===== src/rtl/memory_controller_if.sv =====
// Request/response and memory-side signal bundle for memory_controller.
// slave = the controller itself; master = the requester plus the memory_system it drives.
interface memory_controller_if;
  logic       req_valid;
  logic       req_ready;
  logic       req_write;
  logic [1:0] req_addr;
  logic [7:0] req_data;
  logic       rsp_valid;
  logic [7:0] rsp_data;
  logic       busy;
  logic [7:0] mem_data;
  logic [1:0] mem_addr;
  logic       mem_store;
  logic [7:0] mem_q;

  modport slave (
    input  req_valid, req_write, req_addr, req_data, mem_q,
    output req_ready, rsp_valid, rsp_data, busy, mem_data, mem_addr, mem_store
  );

  modport master (
    output req_valid, req_write, req_addr, req_data, mem_q,
    input  req_ready, rsp_valid, rsp_data, busy, mem_data, mem_addr, mem_store
  );
endinterface


===== src/rtl/memory_controller.sv =====
// Sequences single-cycle read/write requests into a glitch-free setup/strobe/hold
// pattern for a level-sensitive 4-byte store, and returns reads on a one-cycle strobe.
module memory_controller #(
  parameter int unsigned SETUP_CYCLES  = 1,
  parameter int unsigned STROBE_CYCLES = 2,
  parameter int unsigned HOLD_CYCLES   = 1,
  parameter int unsigned READ_WAIT     = 1
) (
  input  logic                 clk,
  input  logic                 reset_n,
  memory_controller_if.slave   bus,
  output logic [2:0]           dbg_state_o
);

  localparam logic [2:0] ST_IDLE   = 3'd0;
  localparam logic [2:0] ST_SETUP  = 3'd1;
  localparam logic [2:0] ST_STROBE = 3'd2;
  localparam logic [2:0] ST_HOLD   = 3'd3;
  localparam logic [2:0] ST_RWAIT  = 3'd4;

  // Counter counts down from N-1 so each phase lasts exactly N cycles.
  localparam logic [3:0] SETUP_LD  = 4'(SETUP_CYCLES - 1);
  localparam logic [3:0] STROBE_LD = 4'(STROBE_CYCLES - 1);
  localparam logic [3:0] HOLD_LD   = 4'(HOLD_CYCLES - 1);
  localparam logic [3:0] RWAIT_LD  = 4'(READ_WAIT - 1);

  logic [2:0] state_q, state_d;
  logic [3:0] cnt_q, cnt_d;
  logic [1:0] mem_addr_q, mem_addr_d;
  logic [7:0] mem_data_q, mem_data_d;
  logic       mem_store_q, mem_store_d;
  logic       rsp_valid_q, rsp_valid_d;
  logic [7:0] rsp_data_q, rsp_data_d;

  // Handshake: a request transfers at the rising edge where req_valid && req_ready;
  // req_ready is high exactly while IDLE, and req_* are ignored at every other edge.
  assign bus.req_ready = (state_q == ST_IDLE);
  assign bus.busy      = (state_q != ST_IDLE);
  assign bus.mem_addr  = mem_addr_q;
  assign bus.mem_data  = mem_data_q;
  assign bus.mem_store = mem_store_q;
  assign bus.rsp_valid = rsp_valid_q;
  assign bus.rsp_data  = rsp_data_q;
  assign dbg_state_o   = state_q;

  always_comb begin
    state_d     = state_q;
    cnt_d       = cnt_q;
    mem_addr_d  = mem_addr_q;
    mem_data_d  = mem_data_q;
    mem_store_d = 1'b0;
    rsp_valid_d = 1'b0;
    rsp_data_d  = rsp_data_q;
    case (state_q)
      ST_IDLE: begin
        if (bus.req_valid) begin
          mem_addr_d = bus.req_addr;
          if (bus.req_write) begin
            mem_data_d = bus.req_data;
            state_d    = ST_SETUP;
            cnt_d      = SETUP_LD;
          end else begin
            state_d = ST_RWAIT;
            cnt_d   = RWAIT_LD;
          end
        end
      end
      ST_SETUP: begin
        if (cnt_q == 4'd0) begin
          state_d     = ST_STROBE;
          cnt_d       = STROBE_LD;
          mem_store_d = 1'b1;
        end else begin
          cnt_d = cnt_q - 4'd1;
        end
      end
      ST_STROBE: begin
        if (cnt_q == 4'd0) begin
          state_d = ST_HOLD;
          cnt_d   = HOLD_LD;
        end else begin
          cnt_d       = cnt_q - 4'd1;
          mem_store_d = 1'b1;
        end
      end
      ST_HOLD: begin
        if (cnt_q == 4'd0) begin
          state_d = ST_IDLE;
          cnt_d   = 4'd0;
        end else begin
          cnt_d = cnt_q - 4'd1;
        end
      end
      ST_RWAIT: begin
        if (cnt_q == 4'd0) begin
          state_d     = ST_IDLE;
          cnt_d       = 4'd0;
          rsp_valid_d = 1'b1;
          rsp_data_d  = bus.mem_q;
        end else begin
          cnt_d = cnt_q - 4'd1;
        end
      end
      default: begin
        state_d = ST_IDLE;
        cnt_d   = 4'd0;
      end
    endcase
  end

  always_ff @(posedge clk or negedge reset_n) begin
    if (!reset_n) begin
      state_q     <= ST_IDLE;
      cnt_q       <= 4'd0;
      mem_addr_q  <= 2'd0;
      mem_data_q  <= 8'd0;
      mem_store_q <= 1'b0;
      rsp_valid_q <= 1'b0;
      rsp_data_q  <= 8'd0;
    end else begin
      state_q     <= state_d;
      cnt_q       <= cnt_d;
      mem_addr_q  <= mem_addr_d;
      mem_data_q  <= mem_data_d;
      mem_store_q <= mem_store_d;
      rsp_valid_q <= rsp_valid_d;
      rsp_data_q  <= rsp_data_d;
    end
  end

endmodule


===== src/flat_wrapper.sv =====
// flat-port wrapper written by rule: the top's interface ports become plain ports
module memory_controller_flat 
#(
  parameter int unsigned SETUP_CYCLES  = 1,
  parameter int unsigned STROBE_CYCLES = 2,
  parameter int unsigned HOLD_CYCLES   = 1,
  parameter int unsigned READ_WAIT     = 1
)
  (clk, reset_n, dbg_state_o, bus_req_valid, bus_req_write, bus_req_addr, bus_req_data, bus_mem_q, bus_req_ready, bus_rsp_valid, bus_rsp_data, bus_busy, bus_mem_data, bus_mem_addr, bus_mem_store);
  memory_controller_if bus_i ();
  input  logic clk;
  input  logic reset_n;
  output logic [2:0] dbg_state_o;
  input wire logic [$bits(bus_i.req_valid)-1:0] bus_req_valid;
  input wire logic [$bits(bus_i.req_write)-1:0] bus_req_write;
  input wire logic [$bits(bus_i.req_addr)-1:0] bus_req_addr;
  input wire logic [$bits(bus_i.req_data)-1:0] bus_req_data;
  input wire logic [$bits(bus_i.mem_q)-1:0] bus_mem_q;
  output wire logic [$bits(bus_i.req_ready)-1:0] bus_req_ready;
  output wire logic [$bits(bus_i.rsp_valid)-1:0] bus_rsp_valid;
  output wire logic [$bits(bus_i.rsp_data)-1:0] bus_rsp_data;
  output wire logic [$bits(bus_i.busy)-1:0] bus_busy;
  output wire logic [$bits(bus_i.mem_data)-1:0] bus_mem_data;
  output wire logic [$bits(bus_i.mem_addr)-1:0] bus_mem_addr;
  output wire logic [$bits(bus_i.mem_store)-1:0] bus_mem_store;
  assign bus_i.req_valid = bus_req_valid;
  assign bus_i.req_write = bus_req_write;
  assign bus_i.req_addr = bus_req_addr;
  assign bus_i.req_data = bus_req_data;
  assign bus_i.mem_q = bus_mem_q;
  assign bus_req_ready = bus_i.req_ready;
  assign bus_rsp_valid = bus_i.rsp_valid;
  assign bus_rsp_data = bus_i.rsp_data;
  assign bus_busy = bus_i.busy;
  assign bus_mem_data = bus_i.mem_data;
  assign bus_mem_addr = bus_i.mem_addr;
  assign bus_mem_store = bus_i.mem_store;
  memory_controller #(.SETUP_CYCLES(SETUP_CYCLES), .STROBE_CYCLES(STROBE_CYCLES), .HOLD_CYCLES(HOLD_CYCLES), .READ_WAIT(READ_WAIT)) u_core (.clk(clk), .reset_n(reset_n), .bus(bus_i), .dbg_state_o(dbg_state_o));
endmodule

===== config.mk =====
export PLATFORM = asap7
export DESIGN_NAME = memory_controller_flat
export DESIGN_NICKNAME = d
export VERILOG_FILES = /design/src/rtl/memory_controller_if.sv /design/src/rtl/memory_controller.sv /design/src/flat_wrapper.sv
export SDC_FILE = /design/constraint.sdc
export NUM_CORES = 1
export LEC_CHECK = 0
export ABC_CLOCK_PERIOD_IN_PS = 245
export BUFFER_PORTS_ARGS = -buffer_cell BUFx2_ASAP7_75t_R
export CORE_ASPECT_RATIO = 1.5
export CORE_UTILIZATION = 55
export CORNER = BC
export CTS_CLUSTER_DIAMETER = 40
export DETAILED_ROUTE_END_ITERATION = 8
export GPL_TIMING_DRIVEN = 0
export HOLD_SLACK_MARGIN = 15.0
export PLACE_DENSITY = 0.93
export SYNTH_ARGS = -nofsm -noshare
export SYNTH_HDL_FRONTEND = slang
export SYNTH_SLANG_ARGS = --single-unit

===== constraint.sdc =====
# times in ps, capacitances in fF
create_clock -name clk -period 245 [get_ports clk]
set_input_delay 12.25 -clock clk [delete_from_list [all_inputs] [get_ports clk]]
set_output_delay 12.25 -clock clk [all_outputs]
set_load 3 [all_outputs]

==> impl_results.md <==
- Status: finished, final reports clean
- Critical Path Slowest Stage Cell: DFFASRHQNx1
- Final core occ: 90.21%
- Clock Path Buffers: 2
- Largest area contributor in the netlist: DFFASRHQNx1
- DR vias: 1810
- Final hold vios: 0
- CP peak stage delay: 61 ps
- Clock sinks: 27
- Flop pwr share: 31.8%
- Post-synthesis cell type count: 26
- Post-cts sizing count: 0
- Simple-gate share of the synthesized area: 17.49%
- Crit end category: flop
- Synth Flop Type: DFFASRHQNx1
- Crit-path max FO: 10
- Max-slew violations: 0
- Final worst path period need: 200.6 ps
- Worst slew pin tran: 88.64 ps
- Global Route Usage Sum: 11.05%
- Tcrit/Tclk final: 81.86%
- # DRC: 0
- Core Region: 33.36 um^2
- First-pass GRT wire length: 859 um
- Post-route ant nets: 0
- Adder-Cell Fraction of Synth Area: 0%
- Total Die Area: 63.17 um^2
- IO Count: 47
- Antenna Cells: 0
- Nets@finish: 291
- Commonest non-fill, non-tap cells in the layout: BUFx2 (109), INVx1 (28), DFFASRHQNx1 (27), TIEHIx1 (27), NOR2x1 (17)
- Max Cap Viol: 0
- Avg WL per Cell: 1.675 um
- Final setup violation count: 0
- Worst-Skew Late Latency: 38 ps
- Port Buffer Count: 46
- Post-route insts no fill: 320
- Setup crit start kind: flop
- Final HPWL DP: 297.2 um
- Clock Skew: 3.178 ps
- Seq/Total Area, Yosys: 53.14%
- Row Count: 26
- Xor-xnor portion of the synthesized cell area: 1.665%
- Filler cells: 113
- R2R depth: 6
- Synth Instances: 132
- Ys async rst share: 100.0%
- H-tree depth: 1
- Fin Setup TNS: 0 ps
- Most common cell after layout, fill and taps aside: BUFx2
- GP Congestion: 0.5275
- Largest net degree at the start of global routing: 28
- Drt first pass iters: 2
- CTS tree: done
- Levels on crit path: 6
- Clk slew on worst S/H paths: 34 ps
- IR drop worst, VDD: 11420 uV
- Clock Power Share: 9.9%
- CTS Buf Count: 3
- CP Class: flop to flop
- Area after DPL: 25.27 um^2
- Overflow after GRT: 0
- Inst Count DP: 256
- Vias in the first global route: 1698
- Comb pwr share: 58.3%
- RSZ-0062 raised after global routing: no
- Slew HR: 72.30%
- Final Cell Area: 30.09 um^2
- Largest family of logic cells by synthesized area: simple AND/OR/NAND/NOR gates
- Crit path required time: 274 ps
- Compound-Gate Fraction of Synth Area: 15.97%
- Synth Cell Area: 19.26 um^2
- Psw: 0.0003831 W
- Starting DRC count in detailed routing: 28
- Most area-consuming cells after synthesis: DFFASRHQNx1 (53%), NOR2x1 (7.7%), AO21x1 (7.3%)
- CP bufs+invs: 3
- Starting Density: 57.74%
- #FFs+latches synth: 27
- Max Clk Rate: 4986 MHz
- Synthesized area per cell: 0.1459 um^2
- Critical path launch point: u_core.cnt_q[1]$_DFFE_PN0P_
- Data arrival, critical path: 230 ps
- Die H: 9.247 um
- Area Overhead vs Synth: 56.25%
- Die Wd: 6.831 um
- Share of layout cells above drive strength 1: 48.51%
- YS warnings: 1
- P_int: 0.0005819 W
- Top delay family on crit path: simple AND/OR/NAND/NOR gates
- Critical path cell sequence: AND4x1 > AND3x1 > BUFx3 > BUFx6f > AO21x1 > BUFx2
- Leakage: 14.24 nW
- Synth top area share: 53.14%
- Reg-to-reg startpoint: u_core.cnt_q[1]$_DFFE_PN0P_
- Final Routed Wirelength: 536 um
- P per Cell Area: 32070 mW/mm^2
- Switch share: 39.70%
- Vias per inst: 5.656
- Root Buffer Master: BUFx2
- HP Class: input pin to async pin
==> per-layer routing <==
metal	part of all wire (%)	GRT usage (%)	wire, um	vias up
M3	52	22.59	281	177
M7	0	0	0	-
M2	28	22.88	150	940
M6	0	0	0	0
M1	-	-	-	658
M4	13	3.160	70	35
M5	6.2	5.273	33	0
==> cell families after synthesis <==
logic type | Yosys count
compound gates | 30
xor+xnor | 2
buf+inv | 35
flops | 27
other cells | 1
simple gates | 37
==> Yosys cell counts, types with 3 or more instances <==
cell type / n
NOR2x1: 17
DFFASRHQNx1: 27
AND3x1: 5
INVx1: 28
AO21x1: 16
OR3x1: 4
BUFx6f: 4
AND2x2: 4
NAND2x1: 3
OA21x2: 5
==> per-stage QoR <==
stage	hold WS, ps	total power (W)	setup slack, ps
after floorplan	-4.654	0.0006672	71.12
after global placement	26.83	0.0007756	63.24
after detailed placement	26.92	0.0007871	61.83
after CTS	16.50	0.0009465	48.47
after global routing	16.03	0.0009899	40.81
final	15.63	0.0009650	44.45
==> final cells by class <==
cell class              count  area [um^2]  area share, %
repair buffers            106        7.727          25.68
clock buffers               4       0.4520          1.502
well taps                  52        1.516          5.039
inverters                  29        1.283          4.264
multi-input cells          69        6.765          22.48
plain buffers               6       0.9331          3.101
flip-flops and latches     27        10.24          34.01
tie cells                  27        1.181          3.924
==> worst paths after layout <==
kind / end / slack (ps)
hold reg to reg: u_core.cnt_q[2]$_DFFE_PN0P_ / 46
hold / removal: u_core.bus.mem_addr[1]$_DFFE_PN0P_ / 16
min in group clk: u_core.dbg_state_o[0]$_DFFE_PN0P_ / 17
setup / recovery: u_core.bus.rsp_data[6]$_DFFE_PN0P_ / 44
max in group asynchronous: u_core.bus.rsp_data[6]$_DFFE_PN0P_ / 207
setup reg to reg: u_core.bus.rsp_data[6]$_DFFE_PN0P_ / 44
==> worst min-delay path: stages <==
cell and delay [ps]:
BUFx2 10, BUFx2 11, BUFx2 12, BUFx2 39
==> sequential cells by signal, indices dropped and copies added, names as in the netlist <==
name,flops
u_core.dbg_state_o,3
u_core.bus.rsp_data,8
u_core.cnt_q,4
u_core.bus.mem_data,8
u_core.bus.mem_addr,2
u_core.bus.mem_store,1
u_core.bus.rsp_valid,1
==> timing repair <==
| action | 4_1_cts | 5_1_grt |
|---|---|---|
| setup buffers | 0 | 0 |
| hold endpoints to repair | 50 | 0 |
| hold buffers | 60 | 0 |
==> power by group through the flow <==
stage               sequential [W]   clock, W  combinational [W]
floorplan                 0.000301          0           0.000366
global placement          0.000305          0           0.000470
detailed placement        0.000308          0           0.000479
CTS                       0.000303  0.0000935           0.000550
global route              0.000309  0.0000988           0.000582
finish                    0.000307  0.0000959           0.000562
No activity file was read; power rests on OpenSTA's default activity.
